This run uses the IHP SG13G2 PDK with a modified .lib file. The gates' delay, capacitance and power values were changed, so the results differ from those of the original IHP SG13G2. The other PDK files (.lef, .gds, wire RC) are unchanged.

$ cat src/rtl/te_mult_scheduler.sv
// Transmission-estimate multiplier scheduler: time-multiplexes one external multiplier
// over the R/G/B channels of a pixel and reports the minimum product and its channel.
module te_mult_scheduler #(
    parameter int PC_W   = 8,
    parameter int AINV_W = 16,
    parameter int PROD_W = 14
) (
    input  logic              clk,
    input  logic              rst_n,
    input  logic              cfg_load,
    input  logic [AINV_W-1:0] cfg_ac_inv_r,
    input  logic [AINV_W-1:0] cfg_ac_inv_g,
    input  logic [AINV_W-1:0] cfg_ac_inv_b,
    output logic              cfg_ready,
    input  logic              in_valid,
    input  logic [PC_W-1:0]   pc_r,
    input  logic [PC_W-1:0]   pc_g,
    input  logic [PC_W-1:0]   pc_b,
    output logic              in_ready,
    output logic [PC_W-1:0]   mul_pc,
    output logic [AINV_W-1:0] mul_ac_inv,
    input  logic [PROD_W-1:0] mul_product,
    output logic              out_valid,
    input  logic              out_ready,
    output logic [PROD_W-1:0] t_min,
    output logic [1:0]        t_ch
);

    typedef enum logic [2:0] {
        IDLE  = 3'd0,
        MUL_R = 3'd1,
        MUL_G = 3'd2,
        MUL_B = 3'd3,
        DRAIN = 3'd4,
        OUT   = 3'd5
    } state_t;

    state_t state, state_nxt;

    logic [PC_W-1:0]   pc_r_q, pc_g_q, pc_b_q;
    logic [AINV_W-1:0] ac_inv_r_q, ac_inv_g_q, ac_inv_b_q;
    logic [PROD_W-1:0] run_min;
    logic [1:0]        run_ch;
    logic              accept;
    logic              cfg_accept;
    logic              prod_less;

    assign accept     = in_valid & in_ready;
    assign cfg_accept = cfg_load & cfg_ready;
    assign prod_less  = (mul_product < run_min);

    always_ff @(posedge clk) begin
        if (!rst_n) begin
            state <= IDLE;
        end else begin
            state <= state_nxt;
        end
    end

    always_comb begin
        state_nxt = state;
        case (state)
            IDLE:    if (accept) state_nxt = MUL_R;
            MUL_R:   state_nxt = MUL_G;
            MUL_G:   state_nxt = MUL_B;
            MUL_B:   state_nxt = DRAIN;
            DRAIN:   state_nxt = OUT;
            OUT:     if (out_ready) state_nxt = IDLE;
            default: state_nxt = IDLE;
        endcase
    end

    // Ready outputs are gated by rst_n so nothing is accepted while reset is held.
    always_comb begin
        cfg_ready  = rst_n & (state == IDLE);
        in_ready   = rst_n & (state == IDLE) & ~cfg_load;
        mul_pc     = '0;
        mul_ac_inv = '0;
        case (state)
            MUL_R: begin
                mul_pc     = pc_r_q;
                mul_ac_inv = ac_inv_r_q;
            end
            MUL_G: begin
                mul_pc     = pc_g_q;
                mul_ac_inv = ac_inv_g_q;
            end
            MUL_B: begin
                mul_pc     = pc_b_q;
                mul_ac_inv = ac_inv_b_q;
            end
            default: begin
                mul_pc     = '0;
                mul_ac_inv = '0;
            end
        endcase
    end

    // Operand storage: config only changes in IDLE, so it is frozen across a sequence.
    always_ff @(posedge clk) begin
        if (!rst_n) begin
            pc_r_q     <= '0;
            pc_g_q     <= '0;
            pc_b_q     <= '0;
            ac_inv_r_q <= '1;
            ac_inv_g_q <= '1;
            ac_inv_b_q <= '1;
        end else begin
            if (cfg_accept) begin
                ac_inv_r_q <= cfg_ac_inv_r;
                ac_inv_g_q <= cfg_ac_inv_g;
                ac_inv_b_q <= cfg_ac_inv_b;
            end
            if (accept) begin
                pc_r_q <= pc_r;
                pc_g_q <= pc_g;
                pc_b_q <= pc_b;
            end
        end
    end

    // Products arrive one state late: R in MUL_G, G in MUL_B, B in DRAIN.
    always_ff @(posedge clk) begin
        if (!rst_n) begin
            run_min   <= '0;
            run_ch    <= 2'd0;
            t_min     <= '0;
            t_ch      <= 2'd0;
            out_valid <= 1'b0;
        end else begin
            case (state)
                MUL_G: begin
                    run_min <= mul_product;
                    run_ch  <= 2'd0;
                end
                MUL_B: begin
                    if (prod_less) begin
                        run_min <= mul_product;
                        run_ch  <= 2'd1;
                    end
                end
                DRAIN: begin
                    t_min     <= prod_less ? mul_product : run_min;
                    t_ch      <= prod_less ? 2'd2 : run_ch;
                    out_valid <= 1'b1;
                end
                OUT: begin
                    if (out_ready) out_valid <= 1'b0;
                end
                default: begin
                    run_min <= run_min;
                end
            endcase
        end
    end

endmodule

$ cat config.mk
export PLATFORM = ihp-sg13g2
export DESIGN_NAME = te_mult_scheduler
export DESIGN_NICKNAME = d
export VERILOG_FILES = /design/src/rtl/te_mult_scheduler.sv
export SDC_FILE = /design/constraint.sdc
export NUM_CORES = 1
export LEC_CHECK = 0
export BUFFER_PORTS_ARGS = -buffer_cell sg13g2_buf_4
export CAP_MARGIN = 10
export CORE_MARGIN = 24
export CORE_UTILIZATION = 61
export CTS_BUF_LIST = sg13g2_buf_4 sg13g2_buf_8
export DETAILED_ROUTE_END_ITERATION = 12
export GPL_TIMING_DRIVEN = 0
export LIB_FILES = /design/modified/sg13g2_stdcell_typ_1p20V_25C.lib
export PLACE_DENSITY_LB_ADDON = 0.05
export SYNTH_ARGS = -nofsm -noshare
export SYNTH_HDL_FRONTEND = slang
export SYNTH_SLANG_ARGS = --single-unit
$ cat constraint.sdc
create_clock -name clk -period 3.1 [get_ports clk]
set_input_delay 0.62 -clock clk [delete_from_list [all_inputs] [get_ports clk]]
set_output_delay 0.62 -clock clk [all_outputs]
set_load 0.05 [all_outputs]
$ cat ihp-sg13g2_excerpts/config.mk
# Excerpt of ihp-sg13g2/config.mk
# The design's config.mk overrides what is set with ?=.
export DONT_USE_CELLS += \
sg13g2_lgcp_1 \
sg13g2_sighold \
sg13g2_slgcp_1 \
sg13g2_dfrbp_2
export IO_PLACER_V ?= Metal2
export IO_PLACER_H ?= Metal3
export CORE_MARGIN ?= 17.5
export PLACE_DENSITY ?= 0.65
export MIN_ROUTING_LAYER    ?= Metal2
export MAX_ROUTING_LAYER    ?= Metal5
$ cat ihp-sg13g2_excerpts/tech.lef
# Excerpt of ihp-sg13g2/lef/sg13g2_tech.lef
LAYER Metal1
  TYPE ROUTING ;
  DIRECTION HORIZONTAL ;
  PITCH 0.42 ;
  WIDTH 0.16 ;
END Metal1
LAYER Metal2
  TYPE ROUTING ;
  DIRECTION VERTICAL ;
  PITCH 0.48 ;
  WIDTH 0.20 ;
END Metal2
LAYER Metal3
  TYPE ROUTING ;
  DIRECTION HORIZONTAL ;
  PITCH 0.42 ;
  WIDTH 0.20 ;
END Metal3
LAYER Metal4
  TYPE ROUTING ;
  DIRECTION VERTICAL ;
  PITCH 0.48 ;
  WIDTH 0.20 ;
END Metal4
LAYER Metal5
  TYPE ROUTING ;
  DIRECTION HORIZONTAL ;
  PITCH 0.42 ;
  WIDTH 0.20 ;
END Metal5
# Excerpt of ihp-sg13g2/lef/sg13g2_stdcell.lef
SITE CoreSite
  CLASS CORE ;
  SIZE 0.48 BY 3.78 ;
END CoreSite
$ cat ihp-sg13g2_excerpts/setRC.tcl
# Excerpt of ihp-sg13g2/setRC.tcl
# kohm/um and pF/um, for estimates until the routed wires are extracted.
set_layer_rc -layer Metal2 -resistance 2.53519E-03 -capacitance 1.69121E-04
set_layer_rc -layer Metal3 -resistance 1.54329E-03 -capacitance 1.82832E-04
set_layer_rc -layer Metal4 -resistance 6.31424E-04 -capacitance 1.66454E-04
set_layer_rc -layer Metal5 -resistance 6.84051E-04 -capacitance 8.57431E-05
set_wire_rc -signal -resistance 2.07259E-03 -capacitance 1.73072E-04
set_wire_rc -clock -resistance 2.48603E-03 -capacitance 1.44812E-04
$ cat ihp-sg13g2_excerpts/modified/cells.lib
/* modified .lib (not the original values) */
/* Excerpt of the modified library that the flow read. Cells: for some kinds of gate, the type with
   the most instances after synthesis. Some cells of the worst setup path after layout are included.
   Some of that path's arcs have their delay table, with only the index points near the path's slews
   and loads. The other tables are samples, cut to their first index points. Everything else is left
   out. */
/* /design/modified/sg13g2_stdcell_typ_1p20V_25C.lib (modified) */
library (sg13g2_stdcell_typ_1p20V_25C) {
  delay_model : table_lookup;
  capacitive_load_unit (1,pf);
  leakage_power_unit : "1pW";
  time_unit : "1ns";
  voltage_unit : "1V";
  input_threshold_pct_fall : 50;
  input_threshold_pct_rise : 50;
  nom_voltage : 1.2;
  output_threshold_pct_fall : 50;
  output_threshold_pct_rise : 50;
  slew_lower_threshold_pct_fall : 20;
  slew_lower_threshold_pct_rise : 20;
  slew_upper_threshold_pct_fall : 80;
  slew_upper_threshold_pct_rise : 80;
  power_lut_template (POWER_7x7ds1) {
    variable_1 : input_transition_time;
    variable_2 : total_output_net_capacitance;
  }
  lu_table_template (TIMING_DELAY_7x7ds1) {
    variable_1 : input_net_transition;
    variable_2 : total_output_net_capacitance;
  }
  power_lut_template (passive_POWER_7x1ds1) {
    variable_1 : input_transition_time;
  }
  cell (sg13g2_a21oi_1) {
    area : 9.072;
    cell_leakage_power : 175.15;
    pin (Y) {
      direction : "output";
      function : "!((A1*A2)+B1)";
      timing () {
        related_pin : "A2";
        timing_sense : negative_unate;
        timing_type : combinational;
        cell_rise (TIMING_DELAY_7x7ds1) {
          index_1 ("0.0186, 0.0966, 0.174, 0.3294");
          index_2 ("0.001, 0.0234");
          values ( \
            "0.0813193, 0.275947", \
            "0.123024, 0.325063", \
            "0.148201, 0.366264", \
            "0.181093, 0.438904" \
          );
        }
      }
    }
    pin (A1) {
      direction : "input";
      capacitance : 0.00301392;
    }
    pin (A2) {
      direction : "input";
      capacitance : 0.00304949;
    }
    pin (B1) {
      direction : "input";
      capacitance : 0.00287829;
    }
  }
  cell (sg13g2_and2_1) {
    area : 9.072;
    cell_leakage_power : 221.552;
    pin (X) {
      direction : "output";
      function : "(A*B)";
      timing () {
        related_pin : "A";
        timing_sense : positive_unate;
        timing_type : combinational;
        cell_rise (TIMING_DELAY_7x7ds1) {
          index_1 ("0.0186, 0.0966");
          index_2 ("0.001, 0.0234");
          values ( \
            "0.0696124, 0.141836", \
            "0.103412, 0.176657" \
          );
        }
      }
    }
    pin (A) {
      direction : "input";
      capacitance : 0.00241543;
    }
    pin (B) {
      direction : "input";
      capacitance : 0.00240931;
    }
  }
  cell (sg13g2_buf_1) {
    area : 7.2576;
    cell_leakage_power : 183.126;
    pin (X) {
      direction : "output";
      function : "A";
      timing () {
        related_pin : "A";
        timing_sense : positive_unate;
        timing_type : combinational;
        cell_rise (TIMING_DELAY_7x7ds1) {
          index_1 ("0.0186, 0.0966, 0.174, 0.3294");
          index_2 ("0.001, 0.0234, 0.039, 0.0648");
          values ( \
            "0.0427428, 0.0991709, 0.136646, 0.198504", \
            "0.0713579, 0.128336, 0.165872, 0.227633", \
            "0.0892577, 0.14687, 0.184335, 0.2462", \
            "0.114301, 0.174325, 0.21172, 0.273305" \
          );
        }
      }
    }
    pin (A) {
      direction : "input";
      capacitance : 0.00262553;
    }
  }
  cell (sg13g2_dfrbpq_1) {
    area : 48.9888;
    cell_leakage_power : 1169.08;
    pin (Q) {
      direction : "output";
      function : "IQ";
      timing () {
        related_pin : "CLK";
        timing_sense : non_unate;
        timing_type : rising_edge;
        cell_rise (TIMING_DELAY_7x7ds1) {
          index_1 ("0.0186, 0.0966");
          index_2 ("0.001, 0.0234");
          values ( \
            "0.164128, 0.232634", \
            "0.203577, 0.272687" \
          );
        }
      }
    }
    pin (CLK) {
      direction : "input";
      capacitance : 0.00296356;
      internal_power () {
        rise_power (passive_POWER_7x1ds1) {
          index_1 ("0.0186, 0.0966, 0.174");
          values ( \
            "0.0112677, 0.0108737, 0.0109006" \
          );
        }
      }
    }
    pin (D) {
      direction : "input";
      capacitance : 0.00151899;
    }
    pin (RESET_B) {
      direction : "input";
      capacitance : 0.00544273;
    }
    ff (IQ,IQN) {
      clear : "RESET_B'";
      clocked_on : "CLK";
      next_state : "D";
    }
  }
  cell (sg13g2_inv_1) {
    area : 5.4432;
    cell_leakage_power : 114.036;
    pin (Y) {
      direction : "output";
      function : "!(A)";
      timing () {
        related_pin : "A";
        timing_sense : negative_unate;
        timing_type : combinational;
        cell_rise (TIMING_DELAY_7x7ds1) {
          index_1 ("0.0186, 0.0966");
          index_2 ("0.001, 0.0234");
          values ( \
            "0.0267341, 0.110366", \
            "0.0517834, 0.165593" \
          );
        }
      }
    }
    pin (A) {
      direction : "input";
      capacitance : 0.0030395;
    }
  }
  cell (sg13g2_mux2_1) {
    area : 18.144;
    cell_leakage_power : 608.457;
    pin (X) {
      direction : "output";
      function : "(!S*A0)+(S*A1)";
      timing () {
        related_pin : "A0";
        timing_sense : positive_unate;
        timing_type : combinational;
        cell_rise (TIMING_DELAY_7x7ds1) {
          index_1 ("0.0186, 0.0966");
          index_2 ("0.001, 0.0234, 0.039");
          values ( \
            "0.108867, 0.206182, 0.267351", \
            "0.157805, 0.255578, 0.31688" \
          );
        }
      }
      internal_power () {
        related_pin : "S";
        rise_power (POWER_7x7ds1) {
          index_1 ("0.0186, 0.0966");
          index_2 ("0.001, 0.0234, 0.039");
          values ( \
            "0.0116183, 0.0121054, 0.0121406", \
            "0.0115014, 0.0119638, 0.0120386" \
          );
        }
      }
    }
    pin (A0) {
      direction : "input";
      capacitance : 0.0035313;
    }
    pin (A1) {
      direction : "input";
      capacitance : 0.00366345;
    }
    pin (S) {
      direction : "input";
      capacitance : 0.00641389;
    }
  }
  cell (sg13g2_nand2_1) {
    area : 7.2576;
    cell_leakage_power : 164.116;
    pin (Y) {
      direction : "output";
      function : "!(A*B)";
    }
    pin (A) {
      direction : "input";
      capacitance : 0.00305909;
    }
    pin (B) {
      direction : "input";
      capacitance : 0.00315681;
    }
  }
  cell (sg13g2_nand3b_1) {
    area : 12.7008;
    pin (Y) {
      direction : "output";
      function : "!(!A_N*B*C)";
      timing () {
        related_pin : "B";
        timing_sense : negative_unate;
        timing_type : combinational;
        cell_fall (TIMING_DELAY_7x7ds1) {
          index_1 ("0.174, 0.3294");
          index_2 ("0.001, 0.0234");
          values ( \
            "0.104877, 0.275033", \
            "0.129777, 0.33247" \
          );
        }
      }
    }
    pin (A_N) {
      direction : "input";
      capacitance : 0.00235591;
    }
    pin (B) {
      direction : "input";
      capacitance : 0.00315148;
    }
    pin (C) {
      direction : "input";
      capacitance : 0.00316923;
    }
  }
  cell (sg13g2_nor2_1) {
    area : 7.2576;
    cell_leakage_power : 196.529;
    pin (Y) {
      direction : "output";
      function : "!(A+B)";
      timing () {
        related_pin : "A";
        timing_sense : negative_unate;
        timing_type : combinational;
        cell_rise (TIMING_DELAY_7x7ds1) {
          index_1 ("0.0186, 0.0966, 0.174");
          index_2 ("0.001, 0.0234, 0.039");
          values ( \
            "0.0541128, 0.223063, 0.338878", \
            "0.0846377, 0.263212, 0.379416", \
            "0.101224, 0.298243, 0.41593" \
          );
        }
      }
      internal_power () {
        related_pin : "B";
        rise_power (POWER_7x7ds1) {
          index_1 ("0.0186, 0.0966");
          index_2 ("0.001, 0.0234");
          values ( \
            "0.00266232, 0.00316028", \
            "0.00256289, 0.00285839" \
          );
        }
      }
    }
    pin (A) {
      direction : "input";
      capacitance : 0.00370963;
    }
    pin (B) {
      direction : "input";
      capacitance : 0.00356125;
    }
  }
  cell (sg13g2_o21ai_1) {
    area : 9.072;
    cell_leakage_power : 178.562;
    pin (Y) {
      direction : "output";
      function : "!((A1+A2)*B1)";
      timing () {
        related_pin : "A1";
        timing_sense : negative_unate;
        timing_type : combinational;
        cell_rise (TIMING_DELAY_7x7ds1) {
          index_1 ("0.0186, 0.0966, 0.174");
          index_2 ("0.001, 0.0234, 0.039");
          values ( \
            "0.0668415, 0.223627, 0.330984", \
            "0.0953483, 0.256032, 0.363672", \
            "0.113884, 0.283765, 0.391799" \
          );
        }
      }
    }
    pin (A1) {
      direction : "input";
      capacitance : 0.00394471;
    }
    pin (A2) {
      direction : "input";
      capacitance : 0.0039085;
    }
    pin (B1) {
      direction : "input";
      capacitance : 0.00375527;
    }
  }
  cell (sg13g2_or3_1) {
    area : 12.7008;
    cell_leakage_power : 203.611;
    pin (X) {
      direction : "output";
      function : "(A+B+C)";
      timing () {
        related_pin : "A";
        timing_sense : positive_unate;
        timing_type : combinational;
        cell_rise (TIMING_DELAY_7x7ds1) {
          index_1 ("0.0186, 0.0966, 0.174");
          index_2 ("0.001, 0.0234, 0.039");
          values ( \
            "0.0729487, 0.149383, 0.198775", \
            "0.119149, 0.196029, 0.245376", \
            "0.15056, 0.228674, 0.277978" \
          );
        }
      }
    }
    pin (A) {
      direction : "input";
      capacitance : 0.00300931;
    }
    pin (B) {
      direction : "input";
      capacitance : 0.00293205;
    }
    pin (C) {
      direction : "input";
      capacitance : 0.00278757;
    }
  }
  cell (sg13g2_tiehi) {
    area : 7.2576;
    cell_leakage_power : 130.649;
    pin (L_HI) {
      direction : "output";
      function : "1";
    }
  }
  cell (sg13g2_xor2_1) {
    area : 14.5152;
    cell_leakage_power : 452.802;
    pin (X) {
      direction : "output";
      function : "(A^B)";
      timing () {
        related_pin : "A";
        timing_sense : non_unate;
        timing_type : combinational;
        cell_rise (TIMING_DELAY_7x7ds1) {
          index_1 ("0.0186, 0.0966, 0.174");
          index_2 ("0.001, 0.0234, 0.039");
          values ( \
            "0.0640116, 0.207827, 0.306326", \
            "0.0952002, 0.243906, 0.342725", \
            "0.114287, 0.274277, 0.373923" \
          );
        }
      }
    }
    pin (A) {
      direction : "input";
      capacitance : 0.0075263;
    }
    pin (B) {
      direction : "input";
      capacitance : 0.00672765;
    }
  }
}
# results with the modified .lib
# Yosys cells after proc, flatten, opt, wreduce, memory -nomap -nowiden
# Index checks and enable logic that the tools add are counted.
classes:
  n_lt_le_gt_ge: 1
  n_eq_ne: 8
  n_mux: 12
  n_bitwise: 5
  n_reduce_logical: 6
op_table:
  columns: ["operator", "n"]
  rows:
  - ["$pmux W16 S3", 1]
  - ["$pmux W14 S2", 1]
  - ["$pmux W8 S3", 1]
  - ["$pmux W3 S6", 1]
  - ["$lt A14 B14 Y1", 1]
  - ["$mux W14", 1]
  - ["$eq A3 B2 Y1 const B", 2]
  - ["$eq A3 B3 Y1 const B", 2]
  - ["$mux W3", 2]
  - ["$ne A2 B2 Y1 const B", 3]
  - ["$reduce_and A2 Y1", 3]
  - ["$and A1 B1 Y1", 4]
  - ["$mux W2", 2]
  - ["$pmux W2 S2", 1]
  - ["$reduce_bool A2 Y1", 2]
  - ["$eq A3 B1 Y1 const B", 1]
  - ["$logic_not A3 Y1", 1]
  - ["$pmux W1 S2", 1]
  - ["$mux W1", 1]
  - ["$not A1 Y1", 1]
totals:
  register_bits: 108
  inputBits: 91
  out_inout_bits: 43
  word_cells: 44

# Logic depth before layout (Yosys ltp)
depth:
  ltp_word: 6
  depth_mapped: 9
  mapped_depth_nobuf: 7

# Worst setup path before layout
# Ideal clock, no wire load.
synth_timing:
  kind: "input port to flip-flop"
  startpoint: "in rst_n"
  endpoint: "reg pc_b_q[4]"
  setup_time_ns: 0.123
  t_arrival_ns: 2.844
  required_time_ns: 2.977
  setup_slack_ns: 0.133
  cell_stages: 8
  n_path_buf: 2
  path_cell_list: "nand2b_1 > nor3_1 > nor2b_1 > nand2_1 > buf_1 > buf_2 > mux2_1 > and2_1"
synth_between:
  elab_chain_cells: 3
synth_rtl:
  columns: ["item", "line_no", "rtl"]
  rows:
  - ["start, declared", "9", "input logic rst_n,"]
  - ["$and A1 B1 Y1", null, null]
  - ["net cfg_ready", "14", "output logic cfg_ready,"]
  - ["$and A1 B1 Y1", "76", "in_ready = rst_n & (state == IDLE) & ~cfg_load;"]
  - ["net in_ready", "19", "output logic in_ready,"]
  - ["$and A1 B1 Y1", "48", "assign accept = in_valid & in_ready;"]
  - ["end signal, assigned", "117", "pc_b_q <= pc_b;"]
  - ["end, declared", "40", "logic [PC_W-1:0] pc_r_q, pc_g_q, pc_b_q;"]
# The timed path passes the listed nets, and every way through them passes these cells.
# A chain may end at the register's enable or synchronous reset.

# Worst setup path in the final report
layout_timing:
  startpoint: "reg state[0]"
  endpoint: "out mul_pc[6]"
layout_between:
  elab_chain_cells: 2
  word_cells_on_any_way: 4
  cone_classes: "3 x eq/ne; 1 x mux"
layout_rtl:
  columns: ["item", "line_no", "rtl"]
  rows:
  - ["start, declared", "38", "state_t state, state_nxt;"]
  - ["start signal, assigned", "56", "state <= state_nxt;"]
  - ["$eq A3 B2 Y1 / $eq A3 B1 Y1 (equally long branches)", "79", "case (state)"]
  - ["$pmux W8 S3 *", "79", null]
  - ["end, declared", "20", "output logic [PC_W-1:0] mul_pc,"]
# Every way passes the cells marked *; elsewhere a longest branch is shown, timed or not.

# Use of the excerpt's cells after synthesis
synth_cell_usage:
  columns: ["cell_type", "n", "total_area_um2"]
  rows:
  - ["nor2_1", 121, 878.2]
  - ["dfrbpq_1", 107, 5241.8]
  - ["a21oi_1", 69, 626.0]
  - ["mux2_1", 68, 1233.8]
  - ["buf_1", 39, 283.0]
  - ["inv_1", 27, 147.0]
  - ["and2_1", 26, 235.9]
  - ["nand2_1", 22, 159.7]
  - ["o21ai_1", 19, 172.4]
  - ["nand3b_1", 9, 114.3]
  - ["xor2_1", 2, 29.0]
  - ["or3_1", 1, 12.7]
  - ["tiehi", 1, 7.3]
  - ["types not in the excerpt (17)", 99, 1151.4]
  - ["all cells", 610, 10292.4]

# Cell delays on the worst setup path of the routed design
# Extracted parasitics: loads include the wires, and delays are computed at the effective capacitance, not at the whole load.
layout_launch:
  kind: "flip-flop to output port"
  launch_clock_arrival_ns: 0.3008
layout_arcs:
  columns: ["cell_type", "pins", "edge_in_out", "wire_delay_in_ns", "in_slew_ns", "fanout", "load_cap_pF", "arc_delay_ns"]
  rows:
  - ["dfrbpq_1", "CLK->Q", "rise->rise", 0.0000, 0.0319, 4, 0.0228, 0.2373]
  - ["buf_1", "A->X", "rise->rise", 0.0003, 0.1040, 3, 0.0251, 0.1338]
  - ["buf_1", "A->X", "rise->rise", 0.0003, 0.0934, 8, 0.0593, 0.2129]
  - ["buf_1", "A->X", "rise->rise", 0.0002, 0.2111, 3, 0.0137, 0.1281]
  - ["buf_1", "A->X", "rise->rise", 0.0000, 0.0581, 8, 0.0471, 0.1706]
  - ["buf_1", "A->X", "rise->rise", 0.0003, 0.1690, 3, 0.0211, 0.1394]
  - ["buf_1", "A->X", "rise->rise", 0.0002, 0.0815, 8, 0.0523, 0.1918]
  - ["nand3b_1", "B->Y", "rise->fall", 0.0003, 0.1871, 1, 0.0071, 0.1540]
  - ["a21oi_1", "A2->Y", "fall->rise", 0.0001, 0.1064, 1, 0.0077, 0.1876]
  - ["buf_4", "A->X", "rise->rise", 0.0001, 0.1487, 1, 0.0547, 0.1524]
layout_path_end:
  t_arrival_ns: 2.0116
  required_time_ns: 2.4800
  setup_slack_ns: 0.4684

# results with the modified .lib
==> summary.md <==
| Metric | Value |
|---|---|
| Die span in y | 178 µm |
| Yosys warning total | 1 |
| Final Max Tran Viols | 0 |
| Synth top area share | 0.509 |
| Slowest stage delay, CP | around 0.24 ns |
| Clock sinks | 107 |
| Slowest stage cell, crit path | dfrbpq_1 |
| Max Cap Viol | 0 |
| Worst-Skew Late Latency | 0.30 ns |
| Core area | 16200 µm² |
| Clock-pin slew on the worst setup and hold paths | 0.03 ns |
| Post-CTS sizing | 0 |
| GRT Overall Usage | 0.104 |
| Skew final | roughly 0.0033 ns |
| CP dominant cell by count | buf_1 |
| Launching point of the worst reg2reg path | run_min[0] |
| Via density per instance | 5.62 |
| Pwr Density | about 240 nW/µm² |
| Residual DRC count | 0 |
| Overflow after GRT | 0 |
| First-pass GRT wire length | 36.8 mm |
| Final antenna-violating net count | 0 |
| CTS buffer count | 17 |
| Worst EP arrival | 2.01 ns |
| Routed wl Metal4 | 971 µm |
| DR vias | 5124 |
| Initial antenna violation count | 0 |
| Min Clock Period, post-route | ~2.6 ns |
| RSZ-0062 raised after global routing | no |
| Maximum VDD drop | 2.93 mV |
| Largest net degree at the start of global routing | 17 |
| Post-synth top area cell | dfrbpq_1 |
| Die width | 178 µm |
| Critical path peak fanout | 8 |
| Syn avg cell area | between 15 and 20 µm² |
| Share of cells above drive strength 1 | 0.192 |
| Area growth syn-to-layout | 33.1% |
| Clock tree from TritonCTS | built |
| Vias in the first global route | 5247 |
| Flop-to-flop setup slack | 0.76 ns |
| Post-Syn Instances | 610 |
| Peak Freq | ~380 MHz |
| Root Buffer | buf_4 |
| Longest Clk Path Bufs | 2 |
| Synthesized area | 10300 µm² |
| CP Class | flip-flop to output pin |
| Ant diodes | 0 |
| Htree depth | 4 |
| Nets | 999 |
| DRT Pass-1 Iters | 5 |
| Sum Neg Setup Slack | 0 ns |
| Tap cells | 0 |
| Final period util | 0.849 |
| Synth cell types | 30 |
| Top cells by area in the synthesized netlist | dfrbpq_1, mux2_1, nor2_1 |
| Setup repair bufs after CTS | 0 |
| Routed length per instance | 26.3 µm |
| Io pins | 134 |
| Max_slew headroom | 0.802 |
| Worst EP required | roughly 2.5 ns |
| CTS Hold Buffers Added | 0 |
| Fin. Hold Viols | 0 |
| HP Class | flip-flop to flip-flop |
| Worst R2R End | t_min[6] |
| Hold_sp | t_min[13] |
| Status | finished with violations |
| RD Place Congestion | 0.544 |
| R2R cell count | 9 |
| Routed WL | around 24 mm |
| Length of routed wiring on Metal2 | 13.3 mm |
| Die Footprint | 31600 µm² |
| Port Buf Inserts | between 100 and 150 |
| Post-DP HPWL | 19.9 mm |
| Max-fanout violation count | 1 |
| Critical path capture point type | output pin |
| Critical path cell sequence | buf_1 > buf_1 > buf_1 > buf_1 > buf_1 > buf_1 > nand3b_1 > a21oi_1 > buf_4 |
| Post-synthesis sequential area ratio | 0.509 |
| Hold depth | 2 |
| Seq cells post-synth | 107 |
| Failing checks | max-fanout violations |
| Power consumption | 3.24 mW |
| Setup crit start kind | flip-flop |
| Initial Util | 0.637 |
| Metal3 Routed Length | 9.62 mm |
| Pleak | 538 nW |
| Worst hold endpoint | t_min[13] |
| Worst slew pin tran | 0.497 ns |
| Initial drt markers | between 300 and 400 |
| Number of setup violations in the final report | 0 |
| Row cnt | 33 |
[per-layer routing]
layer	GRT usage	up-vias	part of all wire
Metal5	0	-	0.0013
Metal4	0.000574	7	0.041
Metal3	0.149	173	0.40
Metal2	0.282	2303	0.56
Metal1	-	2641	-
[worst max-delay path by stage]
| stage | startpoint | endpoint | slack, ns | cells after the start |
|---|---|---|---|---|
| after floorplan | rst_n | pc_b_q[4] | 0.13 | 8 |
| after global placement | mul_product[10] | t_min[10] | 0.69 | 9 |
| after detailed placement | mul_product[10] | t_min[6] | 0.33 | 10 |
| after CTS | state[1] | mul_ac_inv[14] | 0.45 | 8 |
| after global routing | state[1] | mul_ac_inv[14] | 0.24 | 8 |
| final | state[0] | mul_pc[6] | 0.47 | 9 |
[registers in the layout, indices dropped and copies added, names as in the netlist, 2 cells and up]
| signal | count |
|---|---|
| ac_inv_b_q | 16 |
| ac_inv_g_q | 16 |
| ac_inv_r_q | 16 |
| pc_b_q | 8 |
| pc_g_q | 8 |
| pc_r_q | 8 |
| run_min | 14 |
| state | 3 |
| t_ch | 2 |
| t_min | 14 |
[cell usage after synthesis]
library cell	n
a21o_1	2
and4_1	1
a21oi_2	9
nor2b_2	3
nor2_1	121
a21oi_1	69
nand2b_1	14
inv_1	27
nand3_1	1
nand2_1	22
inv_2	1
nor4_1	1
mux2_2	6
nor3_2	2
buf_1	39
nand3b_1	9
a221oi_1	7
buf_2	2
nor3_1	3
or2_1	1
or3_1	1
and2_1	26
xor2_1	2
tiehi	1
nor2b_1	25
buf_8	2
dfrbpq_1	107
mux2_1	68
o21ai_1	19
a22oi_1	19
[per-stage QoR]
stage	hold slack [ns]	cell area, µm²	cells	setup WS [ns]	util
after floorplan	0.323	11100	716	0.133	-
after global placement	0.337	13000	849	0.694	0.804
after detailed placement	0.341	13300	889	0.331	0.822
after CTS	0.353	13700	911	0.450	0.848
after global routing	0.365	13700	911	0.245	0.848
final	0.356	13700	911	0.468	0.848
[placed cells by master, fill, tap and decap left out, drive strengths merged, types with 2 or more instances in the layout]
master,count
inv,33
nand3b,9
nor2b,28
mux2,74
nor3,5
a21oi,78
nand2b,14
nand2,22
tiehi,107
buf,233
nor2,121
o21ai,19
a21o,2
a22oi,19
dfrbpq,107
xor2,2
and2,26
a221oi,7
[report_power, final]
group / switching (mW) / total [mW] / internal, mW
Sequential: 0.0323 / 1.98 / 1.95
Clock: 0.350 / 0.772 / 0.421
Combinational: 0.247 / 0.488 / 0.241
Total: 0.629 / 3.24 / 2.61
[critical path: cells and delay by family, from the launching register on]
kind / cells / cell delay [ns]
buffers and inverters: 7 / 1.12
AND/OR/NAND/NOR: 1 / 0.15
flip-flops: 1 / 0.24
AO/OA/AOI/OAI: 1 / 0.19
[kinds of logic (layout without fill, tap and decap cells)]
group                     count (synthesis)  count (layout)  share of synthesized area
xor gates and xnor gates                  2               2                    0.00282
buffers and inverters                    71             266                     0.0488
AOI/OAI and AO/OA                       125             125                      0.123
DFF                                     107             107                      0.509
and+or+nand+nor                         230             230                      0.184
other                                     1             107                   0.000705
muxes                                    74              74                      0.132
[final cells by class]
class                      instances  area (µm²)
sequential                       107        5240
multi-input combinational        431        4540
fill                             592        2460
timing repair buffer             173        2220
tie                              107         777
clock buffer                      17         392
buffer                            43         348
inverter                          28         154
clock inverter                     5        27.2
Power figures use the tool's default switching activity.
